==> src/rtl/mem_access_pkg.sv <==
// Shared types and constants for the load/store memory access unit.
package mem_access_pkg;

    localparam int WORD_W = 32;
    localparam int HALF_W = 16;
    localparam int BYTE_W = 8;

    localparam logic [1:0] SZ_BYTE = 2'b00;
    localparam logic [1:0] SZ_HALF = 2'b01;
    localparam logic [1:0] SZ_WORD = 2'b10;

    typedef enum logic [2:0] {
        IDLE,
        RD,
        CAP,
        WR,
        RESP
    } state_e;

    // Size code 11 behaves as a word access.
    function automatic logic is_word(input logic [1:0] sz);
        return sz[1];
    endfunction

endpackage

==> src/rtl/load_align.sv <==
// Lane extraction/extension for loads and lane merge for sub-word stores.
module load_align
    import mem_access_pkg::*;
(
    input  logic [1:0]        size,
    input  logic              sign_ext,
    input  logic [1:0]        offset,
    input  logic [WORD_W-1:0] rword,
    input  logic [WORD_W-1:0] wdata,
    output logic [WORD_W-1:0] load_data,
    output logic [WORD_W-1:0] store_word
);

    logic [4:0]        bshift;
    logic [4:0]        hshift;
    logic [BYTE_W-1:0] bval;
    logic [HALF_W-1:0] hval;

    always_comb begin
        bshift     = {offset, 3'b000};
        hshift     = {offset[1], 4'b0000};
        bval       = rword[bshift +: BYTE_W];
        hval       = rword[hshift +: HALF_W];
        load_data  = rword;
        store_word = wdata;
        unique case (1'b1)
            size == SZ_BYTE: begin
                load_data  = {{(WORD_W-BYTE_W){sign_ext & bval[BYTE_W-1]}}, bval};
                store_word = (rword & ~(WORD_W'(8'hFF) << bshift))
                           | (WORD_W'(wdata[BYTE_W-1:0]) << bshift);
            end
            size == SZ_HALF: begin
                load_data  = {{(WORD_W-HALF_W){sign_ext & hval[HALF_W-1]}}, hval};
                store_word = (rword & ~(WORD_W'(16'hFFFF) << hshift))
                           | (WORD_W'(wdata[HALF_W-1:0]) << hshift);
            end
            default: begin
                load_data  = rword;
                store_word = wdata;
            end
        endcase
    end

endmodule

==> src/rtl/mem_access_unit.sv <==
// Load/store unit against a registered-read word memory.
// Define MISALIGN_TRAP_EN to fault misaligned accesses instead of force-aligning.
module mem_access_unit
    import mem_access_pkg::*;
#(
    parameter int ADDR_W = 32,
    parameter int DATA_W = 32
) (
    input  logic              clock,
    input  logic              reset,
    input  logic              req_valid,
    output logic              req_ready,
    input  logic              req_write,
    input  logic [1:0]        req_size,
    input  logic              req_signed,
    input  logic [ADDR_W-1:0] req_addr,
    input  logic [DATA_W-1:0] req_wdata,
    output logic              resp_valid,
    output logic [DATA_W-1:0] resp_rdata,
    output logic              resp_fault,
    output logic [ADDR_W-1:0] mem_address,
    output logic [DATA_W-1:0] mem_write_data,
    output logic              mem_write_enable,
    input  logic [DATA_W-1:0] mem_read_data
);

    state_e            state;
    logic              wr_q;
    logic [1:0]        size_q;
    logic              sgn_q;
    logic [1:0]        off_q;
    logic [DATA_W-1:0] wdata_q;
    logic              fault_q;
    logic              misaligned;
    logic [DATA_W-1:0] load_data;
    logic [DATA_W-1:0] store_word;

`ifdef MISALIGN_TRAP_EN
    assign misaligned = (req_size == SZ_HALF && req_addr[0])
                      || (is_word(req_size) && req_addr[1:0] != 2'b00);
`else
    assign misaligned = 1'b0;
`endif

    assign resp_fault = fault_q;

    load_align u_align (
        .size       (size_q),
        .sign_ext   (sgn_q),
        .offset     (off_q),
        .rword      (mem_read_data),
        .wdata      (wdata_q),
        .load_data  (load_data),
        .store_word (store_word)
    );

    always_ff @(posedge clock) begin
        if (reset) begin
            state            <= IDLE;
            req_ready        <= 1'b0;
            resp_valid       <= 1'b0;
            fault_q          <= 1'b0;
            mem_write_enable <= 1'b0;
            resp_rdata       <= '0;
            mem_address      <= '0;
            mem_write_data   <= '0;
            wr_q             <= 1'b0;
            size_q           <= SZ_BYTE;
            sgn_q            <= 1'b0;
            off_q            <= 2'b00;
            wdata_q          <= '0;
        end else begin
            case (state)
                IDLE: begin
                    req_ready <= 1'b1;
                    if (req_ready && req_valid) begin
                        req_ready <= 1'b0;
                        wr_q      <= req_write;
                        size_q    <= req_size;
                        sgn_q     <= req_signed;
                        off_q     <= req_addr[1:0];
                        wdata_q   <= req_wdata;
                        if (misaligned) begin
                            state      <= RESP;
                            resp_valid <= 1'b1;
                            fault_q    <= 1'b1;
                            resp_rdata <= '0;
                        end else begin
                            mem_address <= req_addr >> 2;
                            // Full-word stores skip the read.
                            if (req_write && is_word(req_size)) begin
                                state            <= WR;
                                mem_write_enable <= 1'b1;
                                mem_write_data   <= req_wdata;
                            end else begin
                                state <= RD;
                            end
                        end
                    end
                end
                RD: begin
                    state <= CAP;
                end
                CAP: begin
                    if (wr_q) begin
                        state            <= WR;
                        mem_write_enable <= 1'b1;
                        mem_write_data   <= store_word;
                    end else begin
                        state      <= RESP;
                        resp_valid <= 1'b1;
                        resp_rdata <= load_data;
                    end
                end
                WR: begin
                    state            <= RESP;
                    mem_write_enable <= 1'b0;
                    resp_valid       <= 1'b1;
                    resp_rdata       <= '0;
                end
                RESP: begin
                    state      <= IDLE;
                    resp_valid <= 1'b0;
                    fault_q    <= 1'b0;
                    req_ready  <= 1'b1;
                end
                default: begin
                    state <= IDLE;
                end
            endcase
        end
    end

endmodule

==> config.mk <==
export PLATFORM = ihp-sg13g2
export DESIGN_NAME = mem_access_unit
export DESIGN_NICKNAME = d
export VERILOG_FILES = /design/src/rtl/mem_access_pkg.sv /design/src/rtl/load_align.sv /design/src/rtl/mem_access_unit.sv
export SDC_FILE = /design/constraint.sdc
export NUM_CORES = 1
export LEC_CHECK = 0
export BUFFER_PORTS_ARGS = -buffer_cell sg13g2_buf_4
export CAP_MARGIN = 20
export CORE_ASPECT_RATIO = 0.6
export CORE_MARGIN = 25
export CORE_UTILIZATION = 58
export CTS_BUF_LIST = sg13g2_buf_8 sg13g2_buf_16
export CTS_CLUSTER_SIZE = 7
export DETAILED_ROUTE_END_ITERATION = 6
export PLACE_DENSITY = 0.87
export SLEW_MARGIN = 20
export SYNTH_ARGS = -nofsm -noshare
export SYNTH_HDL_FRONTEND = slang
export SYNTH_SLANG_ARGS = --single-unit
==> constraint.sdc <==
create_clock -name clock -period 1.8 [get_ports clock]
set_input_delay 0.18 -clock clock [delete_from_list [all_inputs] [get_ports clock]]
set_output_delay 0.18 -clock clock [all_outputs]
set_load 0.02 [all_outputs]
# Word level (Yosys, flattened, before mapping)
# Index checks and enable logic that the tools add are counted.
# W data, S select, Z words.
[totals]
out_inout_bits = 100
wordCells = 69
input_bits = 103
register_bits = 138
[op_classes]
n_bitwise = 8
n_reduce_logical = 14
eq_ne = 9
muxes = 20
n_shift = 6
[ops]
columns = ["op", "count"]
rows = [
  ["$pmux W32 S2", 4],
  ["$mux W32", 4],
  ["$and A32 B32 Y32", 2],
  ["$not A32 Y32", 2],
  ["$or A32 B32 Y32", 2],
  ["$shiftx A32 B6 Y16", 1],
  ["$shiftx A32 B6 Y8", 1],
  ["$shl A16 B5 Y32", 1],
  ["$shl A16 B5 Y32 const A", 1],
  ["$shl A8 B5 Y32", 1],
  ["$shl A8 B5 Y32 const A", 1],
  ["$pmux W3 S4", 1],
  ["$ne A2 B2 Y1 const B", 4],
  ["$reduce_and A4 Y1", 2],
  ["$eq A3 B2 Y1 const B", 2],
  ["$mux W3", 2],
  ["$pmux W1 S3", 2],
  ["$reduce_and A2 Y1", 3],
  ["$reduce_bool A2 Y1", 3],
  ["$reduce_bool A3 Y1", 2],
  ["$mux W1", 5],
  ["$eq A3 B1 Y1 const B", 1],
  ["$eq A3 B3 Y1 const B", 1],
  ["$logic_not A3 Y1", 1],
  ["other kinds (6)", 8],
]

# Longest topological paths before layout
# Gate-level depths: netlist of run 1.
[logic_depth]
ltp_word = 7
ltp_mapped = 9
ltp_nobuf = 5

# Modules after synthesis
# From an unflattened synthesis of run 1, not the netlist that was laid out.
[hier_totals]
hier_cells = 998
area_unflattened_um2 = 15225.3
[modules_own_cells]
columns = ["mod", "seq_area_each_um2", "area_each_um2", "cells_per_inst", "instances"]
rows = [
  ["mem_access_unit", 6760.5, 12611.9, 749, 1],
  ["load_align", 0.0, 2613.4, 249, 1],
]

# Worst setup path after synthesis of run 1
# OpenSTA, ideal clock, no wires.
[synth_timing]
kind = "register to register"
from = "register req_ready"
to = "register mem_write_data[14]"
setup_slack_ns = 0.622
path_stages_with_launch = 8
path_buffers = 2
arrival_ns = 1.052
required_ns = 1.674
setup_ns = 0.126
period_less_slack_ns = 1.178
cell_sequence = "dfrbpq_1 nand4_1 nand3b_1 buf_4 o21ai_1 buf_8 mux2_1 a21oi_1"
[synth_via]
elab_chain_cells = 3
[synth_rtl]
columns = ["item", "line_no", "rtl"]
rows = [
  ["start, declared", "mem_access_unit.sv:12", "output logic req_ready,"],
  ["start signal, assigned", "mem_access_unit.sv:60", "req_ready <= 1'b0;"],
  ["start signal, assigned", "mem_access_unit.sv:75", "req_ready <= 1'b1;"],
  ["start signal, assigned", "mem_access_unit.sv:77", "req_ready <= 1'b0;"],
  ["$logic_and A1 B1 Y1", "mem_access_unit.sv:76", "if (req_ready && req_valid) begin"],
  ["$ne A2 B2 Y1 (no source line)", "-", ""],
  ["$reduce_and A4 Y1 (no source line)", "-", ""],
  ["end signal, assigned", "mem_access_unit.sv:94", "mem_write_data <= req_wdata;"],
  ["end signal, assigned", "mem_access_unit.sv:108", "mem_write_data <= store_word;"],
  ["end, declared", "mem_access_unit.sv:22", "output logic [DATA_W-1:0] mem_write_data,"],
]
# No other way between the ends.
# A chain may end at the register's enable or synchronous reset.

# Worst setup path in the final report of run 1
[layout_timing]
from = "input req_size[1]"
to = "register mem_write_data[8]"
[layout_via]
elab_chain_cells = 3
[layout_rtl]
columns = ["item", "line_no", "rtl"]
rows = [
  ["start, declared", "mem_access_unit.sv:14", "input logic [1:0] req_size,"],
  ["$logic_and A1 B1 Y1", "mem_access_unit.sv:91", "if (req_write && is_word(req_size)) begin"],
  ["$ne A2 B2 Y1 (no source line)", "-", ""],
  ["$reduce_and A4 Y1 (no source line)", "-", ""],
]
# No other way between the ends.

==> results of run 1 <==
==> worst reg2reg max path, stage delays in order, from the launching register on <==
cell	delay, ns
dfrbpq_1	0.24
buf_1	0.23
buf_1	0.23
or4_1	0.24
buf_1	0.18
buf_1	0.18
nand2_1	0.12
a21oi_1	0.13
==> power groups by stage <==
stage | combinational (mW) | sequential [mW] | clock, mW
2_1_floorplan | 0.389 | 4.41 | 0
3_3_place_gp | 0.727 | 4.40 | 0
3_5_place_dp | 0.744 | 4.40 | 0
4_1_cts | 0.845 | 4.37 | 3.79
5_1_grt | 0.952 | 4.38 | 3.97
6_report | 0.888 | 4.37 | 3.83
==> cells by family after synthesis <==
family                 Yosys count
buffers and inverters           92
other                            2
DFF                            138
muxes                           16
AOI/OAI and AO/OA              264
and+or+nand+nor                286
==> worst max path at each step <==
stage,start,endpoint,slack [ns],cells past startpoint
after floorplan,req_ready$_SDFFE_PP0P_,mem_write_data[14]$_SDFFE_PP0P_,0.62,7
after global placement,state[1]$_SDFFE_PP0P_,wdata_q[26]$_SDFFE_PP0P_,0.32,7
after detailed placement,req_valid,mem_write_data[8]$_SDFFE_PP0P_,0.25,8
after CTS,state[1]$_SDFFE_PP0P_,mem_address[29]$_SDFFE_PP0P_,0.18,7
after global routing,state[1]$_SDFFE_PP0P_,mem_address[1]$_SDFFE_PP0P_,0.01,7
final,req_size[1],mem_write_data[8]$_SDFFE_PP0P_,0.10,9
==> metal layers <==
metal | GRT usage, % | vias up | share of wire (%)
Metal1 | - | 3739 | -
Metal2 | 33.75 | 3751 | 49
Metal3 | 19.75 | 516 | 42
Metal4 | 1.008 | 23 | 8.2
Metal5 | 0.1991 | - | 0.76
==> flip-flops by register name, summed over array words and instances (netlist names), 2 cells and up <==
name	cells
mem_write_data	32
wdata_q	32
state	3
mem_address	30
off_q	2
size_q	2
resp_rdata	32
==> cells in the final DEF, fill, tap and decap left out, types with 2 or more instances in the layout <==
| cell | synthesis | layout |
|---|---|---|
| nor3_1 | 5 | 5 |
| nor2_2 | 2 | 2 |
| nand2_2 | 2 | 2 |
| o21ai_1 | 59 | 59 |
| inv_1 | 13 | 23 |
| or2_1 | 3 | 3 |
| nor4_1 | 2 | 2 |
| nand2b_2 | 7 | 7 |
| a21oi_2 | 17 | 17 |
| a221oi_1 | 33 | 33 |
| and2_1 | 9 | 9 |
| nand3_1 | 26 | 26 |
| nand2_1 | 178 | 178 |
| a22oi_1 | 53 | 53 |
| a21oi_1 | 91 | 91 |
| dfrbpq_1 | 138 | 138 |
| dlygate4sd3_1 | 0 | 66 |
| mux2_1 | 16 | 16 |
| nor2_1 | 18 | 18 |
| buf_4 | 15 | 202 |
| buf_1 | 24 | 88 |
| buf_16 | 3 | 16 |
| buf_2 | 32 | 6 |
| buf_8 | 5 | 34 |
| or4_1 | 2 | 2 |
| nand2b_1 | 11 | 11 |
| tielo | 1 | 3 |
| tiehi | 1 | 138 |
| nor4_2 | 2 | 2 |
| nor3_2 | 2 | 2 |
| or3_1 | 3 | 3 |
| nor2b_1 | 11 | 11 |
| a21o_1 | 11 | 11 |
==> what timing repair did <==
item,in CTS,in global routing
endpoints found under the setup margin,0,1
resized for setup,0,1
setup buffers,0,0
hold buffers,63,3
hold endpoints to repair,65,3
==> per-stage QoR <==
stage,util [%],power (mW)
finish,88.87,9.092
global route,88.87,9.306
CTS,88.64,9.008
detailed placement,76.91,5.146
global placement,76.84,5.126
floorplan,-,4.802
==> final cells by class <==
type | count | share of cell area (%)
clock buffers | 49 | 7.677
clock inverters | 10 | 0.2778
inverters | 13 | 0.3612
multi-input cells | 566 | 27.83
flip-flops and latches | 138 | 34.51
tie cells | 141 | 5.223
repair buffers | 363 | 24.12
==> reports/summary.txt, run 1 <==
Status - finished with violations
Violated checks - fanout limit
Cell accounting for the most synthesized area - dfrbpq_1
CP arrival - 1.92 ns
Clock Skew - 0.01244 ns
Synth top cells by count - nand2_1, dfrbpq_1, a21oi_1, o21ai_1, a22oi_1
RSZ-0062 raised after global routing - no
Kind of critical path - in2reg
Number of fill cells - 672
Final hold vios - 0
Register area share after synthesis - 51.09%
Mux cell area share after synthesis - 2.194%
Max-Cap Viols - 0
Netlist cell types - 35
Slew HR - 84.47%
Cell mode on critical path - buf_4
Critical Path End Type - flop
XOR/XNOR share of the synthesized area - 0%
Via count - 8029
Fraction of the mapped netlist area in simple logic gates - 17.83%
Placed Area - 16950 um2
Post-Syn Instances - 798
Final min period - 1.699 ns
Clk pwr share - 42.1%
Die height - 167.0 um
Iter 0 DRT Violations - 781
Largest stage delay, worst path - 0.35 ns
Final worst path period share - 94.40%
Largest net degree at the start of global routing - 17
Comb power frac - 9.8%
Setup slack after layout - 0.1007 ns
Slew Viols, Final - 0
Max frequency - 0.5885 GHz
Power share of the sequential group - 48.1%
ANT nets after route - 0
Placed cells - 1155
Worst R2R Start - state[1]$_SDFFE_PP0P_
Antenna cells - 0
Worst-path cell chain - dlygate4sd3_1 > buf_4 > nand4_1 > nand3b_1 > o21ai_1 > buf_4 > buf_4 > nand2b_2 > o21ai_1
Share of cells above drive strength 1 - 22.66%
First-pass GRT wire length - 62120 um
WL per Instance - 32.79 um
Syn Std Cell Area - 13230 um2
Max Fanout on Critical Path - 8
Hold Path Origin - req_addr[27]
Post-synth top area share - 51.09%
CTS Buffer Depth - 3
Total GRT Usage - 13.26%
DRC Markers - 0
Worst slack, placed - 0.2516 ns
Reg2Reg Setup Slack - 0.11 ns
Metal3 wire len - 17460 um
Final Setup Violations - 0
Yosys reg bits - 138
Core Box Area - 22050 um2
H-Tree Depth - 5
Die Footprint - 40920 um2
Overall routed net length - 41970 um
Clock Latency Late Sink - 0.37 ns
GRT Residual Overflow - 0
Leakage power - 351.5 nW
Routability cong. - 0.5369
Final TNS setup - 0 ns
CP bufs+invs - 4
Total clock sinks - 138
Power per standard cell area - 464.1 nW/um2
Slowest-stage cell, CP - dlygate4sd3_1
Worst endpoint required time - 2.02 ns
Post-route insts no fill - 1280
Synth warn - 1
Metal2 Wirelength - 20760 um
DPL Wire Length - 29950 um
Ys flop type - dfrbpq_1
Syn_area_per_cell - 16.58 um2
Via count of the first global-routing pass - 7975
Area of the multi-input gates - 5452 um2
Total net switching power - 1.731 mW
IO Port Bufs - 199
Final #Nets - 1375
Clock slew at reported path FFs - 0.03 ns
Fin area - 19590 um2
Reg2reg end - mem_address[1]$_SDFFE_PP0P_
CTS tree - built
Tap Count - 0
Total clock buffers created by CTS - 49
Worst setup SP type - input port
Max-fanout violation count - 1
Starting Density - 60.03%
Measured slew at the worst slew-check pin - 0.3893 ns
Root buf cell - buf_8
Internal power - 7.361 mW
Pre-antenna DRT Iters - 5
Initial antenna violation count - 0
Min Hold Slack - 0.007288 ns
WL Metal4 - 3431 um
Vias/cell - 6.273
FP Rows - 30
Area Overhead vs Synth - 48.04%
HP Class - in2reg
Sequential cell area - 6760 um2
Max IR drop VDD - 11.15 mV
Hold EP - mem_address[25]$_SDFFE_PP0P_
Sw frac - 19.04%
Complex-gate fraction of the synthesized area - 21.17%
Worst Hold Depth - 3
R2R cell count - 7
Family with the most delay on the worst path - buffers and inverters
Top cells by area, synth - dfrbpq_1, nand2_1, a21oi_1
Top-count cell post-synth - nand2_1
Die W - 245.0 um
Combinational family with the most area after synthesis - compound AO/OA/AOI/OAI gates
I/O Pins - 203
Power figures use the tool's default switching activity.
==> run 2: changes to the inputs <==
- CORE_ASPECT_RATIO: 0.6 -> default
==> reports/summary.txt, run 2 (synthesized netlist as in run 1, its figures left out) <==
Worst slack, placed - 0.3353 ns
CTS tree - built
Total clock sinks - 138
Critical Path End Type - flop
Worst-path cell chain - buf_1 > buf_1 > or4_1 > buf_1 > nand2_1 > a21oi_1 > dlygate4sd3_1
Share of cells above drive strength 1 - 22.31%
Kind of critical path - reg2reg
Overall routed net length - 40210 um
Final Power - 9.050 mW
Sw frac - 18.78%
Min Hold Slack - 0.01548 ns
Leakage power - 354.5 nW
Largest stage delay, worst path - 0.38 ns
Cell mode on critical path - buf_1
Die Footprint - 40420 um2
Via count of the first global-routing pass - 7735
WL Metal4 - 3145 um
Slew HR - 79.88%
Largest net degree at the start of global routing - 17
Power share of the sequential group - 48.3%
Placed Area - 16900 um2
Largest registers - mem_write_data (32), resp_rdata (32), wdata_q (32)
Final worst path period share - 90.36%
Max frequency - 0.6149 GHz
Commonest non-fill, non-tap cell in the layout - buf_4
Starting Density - 59.75%
Root buf cell - buf_8
Tap Count - 0
First-pass GRT wire length - 58820 um
Violated checks - fanout limit
FP Rows - 39
IO Port Bufs - 199
Die W - 201.1 um
Metal2 Wirelength - 19970 um
Commonest non-fill, non-tap cells in the layout - buf_4, nand2_1, dfrbpq_1, tiehi
Initial antenna violation count - 0
Max-Cap Viols - 0
Measured slew at the worst slew-check pin - 0.5045 ns
DPL Wire Length - 28790 um
Clock Skew - 0.007901 ns
Antenna cells - 0
Total net switching power - 1.700 mW
Final min period - 1.626 ns
Max Fanout on Critical Path - 8
Setup bufs post-CTS - 0
Clk pwr share - 42.2%
RSZ-0062 raised after global routing - no
WL per Instance - 31.59 um
GRT Residual Overflow - 0
Max IR drop VDD - 11.05 mV
Power per standard cell area - 464.9 nW/um2
Routability cong. - 0.5462
Via count - 7797
Die height - 201.1 um
Slew Viols, Final - 0
Comb power frac - 9.5%
Clock Latency Late Sink - 0.37 ns
Final #Nets - 1368
Core Box Area - 22150 um2
Fin area - 19470 um2
CTS Buffer Depth - 3
DRC Markers - 0
Iter 0 DRT Violations - 699
Pre-antenna DRT Iters - 5
Max-fanout violation count - 1
Area Overhead vs Synth - 47.11%
I/O Pins - 203
ANT nets after route - 0
Worst endpoint required time - 2.04 ns
Slowest-stage cell, CP - dlygate4sd3_1
HP Class - in2reg
Clock slew at reported path FFs - 0.03 ns
Status - finished with violations
CP arrival - 1.87 ns
Setup slack after layout - 0.1736 ns
Final Setup Violations - 0
Total GRT Usage - 13.22%
Final TNS setup - 0 ns
Worst setup SP type - flop
H-Tree Depth - 5
Internal power - 7.351 mW
Metal3 wire len - 16960 um
Final hold vios - 0
Total clock buffers created by CTS - 49
Vias/cell - 6.125
-- run 2: cell types whose count changed in the layout (fill, tap and decap cells not counted) --
cell	previous run	this run
buf_1	88	91
buf_2	6	3
buf_4	202	200
buf_8	34	33
dlygate4sd3_1	66	62
-- run 2: repair_timing --
action                     in CTS  in global routing
resized for setup               0                  0
hold buffers                   61                  1
setup endpoints to repair       0                  0
hold endpoints to repair       60                  1
-- run 2: final cells by class --
cell class                      instances  area [um2]
Sequential cell                       138        6760
Multi-Input combinational cell        566        5452
Timing Repair Buffer                  356        4603
Fill cell                             729        2680
Clock buffer                           49        1504
Tie cell                              141        1023
Inverter                               13       70.76
Clock inverter                         10       54.43
-- run 2: metal layers --
layer	GRT usage, %	vias up	share of wire (%)
Metal1	-	3714	-
Metal4	1.208	19	7.8
Metal2	33.53	3629	50
Metal5	0	-	0.33
Metal3	19.81	435	42
-- run 2: metrics by stage --
step                util, %  cells
finish                87.90   1273
global route          87.90   1273
CTS                   87.83   1272
detailed placement    76.29   1152
global placement      76.29   1152
floorplan                 -    937
-- run 2: power by group through the flow --
stage / registers, mW / logic [mW] / clock network [mW]
after detailed placement: 4.40 / 0.727 / 0
after floorplan: 4.41 / 0.389 / 0
after global routing: 4.38 / 0.921 / 3.98
after global placement: 4.40 / 0.713 / 0
after CTS: 4.37 / 0.823 / 3.79
final: 4.38 / 0.860 / 3.81
-- run 2: final timing paths --
kind | from | endpoint | slack [ns] | cells after the start
max | state[1]$_SDFFE_PP0P_ | wdata_q[21]$_SDFFE_PP0P_ | 0.17 | 7
min | req_write | wr_q$_SDFFE_PP0P_ | 0.02 | 3
max reg2reg | state[1]$_SDFFE_PP0P_ | wdata_q[21]$_SDFFE_PP0P_ | 0.17 | 7
min reg2reg | resp_rdata[1]$_SDFFE_PP0P_ | resp_rdata[1]$_SDFFE_PP0P_ | 0.29 | 2
-- run 2: worst max-delay path, delay by kind of cell, from the launching register on --
| kind | cells | cell delay [ns] |
|---|---|---|
| buffers and inverters | 4 | 0.93 |
| flip-flops | 1 | 0.25 |
| AND/OR/NAND/NOR | 2 | 0.24 |
| AO/OA/AOI/OAI | 1 | 0.08 |
==> run 3: changes to the inputs <==
- CORE_UTILIZATION: 58 -> 60
- PLACE_DENSITY: 0.87 -> 0.88
- SYNTH_HIERARCHICAL: default -> 1
==> reports/summary.txt, run 3 <==
WL Metal4 - 2577 um
Commonest non-fill, non-tap cell in the layout - buf_4
ANT nets after route - 0
Slowest-stage cell, CP - o21ai_1
Largest registers - mem_write_data (32), resp_rdata (32), wdata_q (32)
GRT Residual Overflow - 0
Number of fill cells - 886
Post-Syn Instances - 998
Final core occ - 84.60%
Tap Count - 0
Core Box Area - 24550 um2
Max IR drop VDD - 13.88 mV
Cell accounting for the most synthesized area - dfrbpq_1
Final #Nets - 1526
Die height - 209.3 um
FP Rows - 41
Setup slack after layout - 0.1999 ns
Final hold vios - 0
Post-synth top area share - 44.40%
Synth warn - 4
Overall routed net length - 40460 um
Top-count cell post-synth - dfrbpq_1
CTS tree - built
Root buf cell - buf_8
Syn Std Cell Area - 15230 um2
Max frequency - 0.6250 GHz
Clock Latency Late Sink - 0.37 ns
Metal2 Wirelength - 20600 um
HP Class - in2reg
Total GRT Usage - 12.11%
Netlist cell types - 34
Initial antenna violation count - 0
Iter 0 DRT Violations - 846
Worst slack, placed - 0.2674 ns
Violated checks - fanout limit
Total clock buffers created by CTS - 49
Measured slew at the worst slew-check pin - 0.4261 ns
Max Fanout on Critical Path - 8
Final min period - 1.600 ns
Area Overhead vs Synth - 36.39%
Placed cells - 1371
Final TNS setup - 0 ns
I/O Pins - 203
Top cells by area, synth - dfrbpq_1, mux2_1, o21ai_1
Largest net degree at the start of global routing - 17
WL per Instance - 28.28 um
Final Setup Violations - 0
Via count - 8745
DRC Markers - 0
Register area share after synthesis - 44.40%
DPL Wire Length - 31850 um
Clock Skew - 0.007113 ns
Area of the multi-input gates - 6731 um2
Post-CTS Hold Buffers - 1
CTS Buffer Depth - 3
Starting Density - 62.03%
Worst endpoint required time - 2.04 ns
Antenna cells - 0
Max-Cap Viols - 0
Max-fanout violation count - 1
IO Port Bufs - 199
Synth top cells by count - dfrbpq_1, inv_1, o21ai_1, a21oi_1, or3_1
Total clock sinks - 138
Final worst path period share - 88.89%
Die W - 209.3 um
Final Power - 9.451 mW
Slew Viols, Final - 0
Status - finished with violations
RSZ-0062 raised after global routing - no
Vias/cell - 6.111
Clock slew at reported path FFs - 0.03 ns
CTS resizes - 0
H-Tree Depth - 5
Share of cells above drive strength 1 - 18.80%
Die Footprint - 43810 um2
Leakage power - 415.7 nW
Largest stage delay, worst path - 0.31 ns
Setup bufs post-CTS - 0
Ys flop type - dfrbpq_1
Worst-path cell chain - buf_1 > mux2_1 > and3_1 > o21ai_1 > buf_1 > o21ai_1 > nand3_1 > a21oi_1
Kind of critical path - reg2reg
Metal3 wire len - 17180 um
Commonest non-fill, non-tap cells in the layout - buf_4, inv_1, dfrbpq_1, tiehi, o21ai_1
Post-route insts no fill - 1431
Power per standard cell area - 455.1 nW/um2
CP arrival - 1.84 ns
Sequential cell area - 6760 um2
Worst setup SP type - flop
Yosys reg bits - 138
Critical Path End Type - flop
Syn_area_per_cell - 15.26 um2
Pre-antenna DRT Iters - 5
Slew HR - 83.01%
First-pass GRT wire length - 61630 um
Via count of the first global-routing pass - 8646
Routability cong. - 0.5862
==> run 3: cell types whose count changed in the layout (fill, tap and decap cells not counted), sizes merged, moves of 22 or more <==
cell         before  now
dlygate4sd3      62    1
inv              23  139
buf             343  388
a22oi            53   31
or3               3   69
mux2             16   67
nand2           180   44
o21ai            59  129
==> run 3: power by group <==
group	switching [mW]	internal [mW]
Clock	1.14	2.65
Combinational	0.687	0.543
Sequential	0.0776	4.36
==> run 3: layout make-up <==
| class | instances | share of cell area [%] |
|---|---|---|
| tie cells | 141 | 4.927 |
| clock buffers | 49 | 7.243 |
| inverters | 129 | 3.381 |
| clock inverters | 10 | 0.2621 |
| repair buffers | 340 | 19.22 |
| multi-input cells | 624 | 32.41 |
| flip-flops and latches | 138 | 32.55 |
==> run 3: final timing paths <==
check                                        from                               to  slack (ns)  depth (start not counted)
setup / recovery            off_q[1]$_SDFFE_PP0P_      resp_rdata[20]$_SDFFE_PP0P_        0.20                          8
hold reg to reg   mem_write_data[20]$_SDFFE_PP0P_  mem_write_data[20]$_SDFFE_PP0P_        0.30                          2
hold / removal                        req_addr[2]      mem_address[0]$_SDFFE_PP0P_        0.05                          4
setup reg to reg            off_q[1]$_SDFFE_PP0P_      resp_rdata[20]$_SDFFE_PP0P_        0.20                          8
==> run 3: cell families (layout without fill, tap and decap cells) <==
kind of cell           Yosys count  after routing  synth area share [%]
other                            2            141               0.09534
AO/OA/AOI/OAI                  312            312                 20.56
buffers and inverters          234            528                 11.30
AND/OR/NAND/NOR                245            245                 15.66
multiplexers                    67             67                 7.984
flip-flops                     138            138                 44.40
==> run 3: metrics by stage <==
stage	area, um2	hold slack, ns
floorplan	16240	0.2851
global placement	19190	0.2901
detailed placement	19190	0.2950
CTS	20770	0.03119
global route	20770	0.02822
finish	20770	0.05334
==> run 3: critical path: cells and delay by family (launching register included) <==
| family | cells | cell delay [ns] |
|---|---|---|
| AOI/OAI and AO/OA | 3 | 0.47 |
| muxes | 1 | 0.21 |
| buffers and inverters | 2 | 0.41 |
| DFF | 1 | 0.22 |
| and+or+nand+nor | 2 | 0.16 |
==> run 3: layer usage <==
| metal | GRT usage (%) | vias to the layer above | share of wire, % |
|---|---|---|---|
| Metal1 | - | 4280 | - |
| Metal3 | 18.23 | 417 | 42 |
| Metal4 | 0.3048 | 8 | 6.4 |
| Metal2 | 31.34 | 4040 | 51 |
| Metal5 | 0 | - | 0.24 |
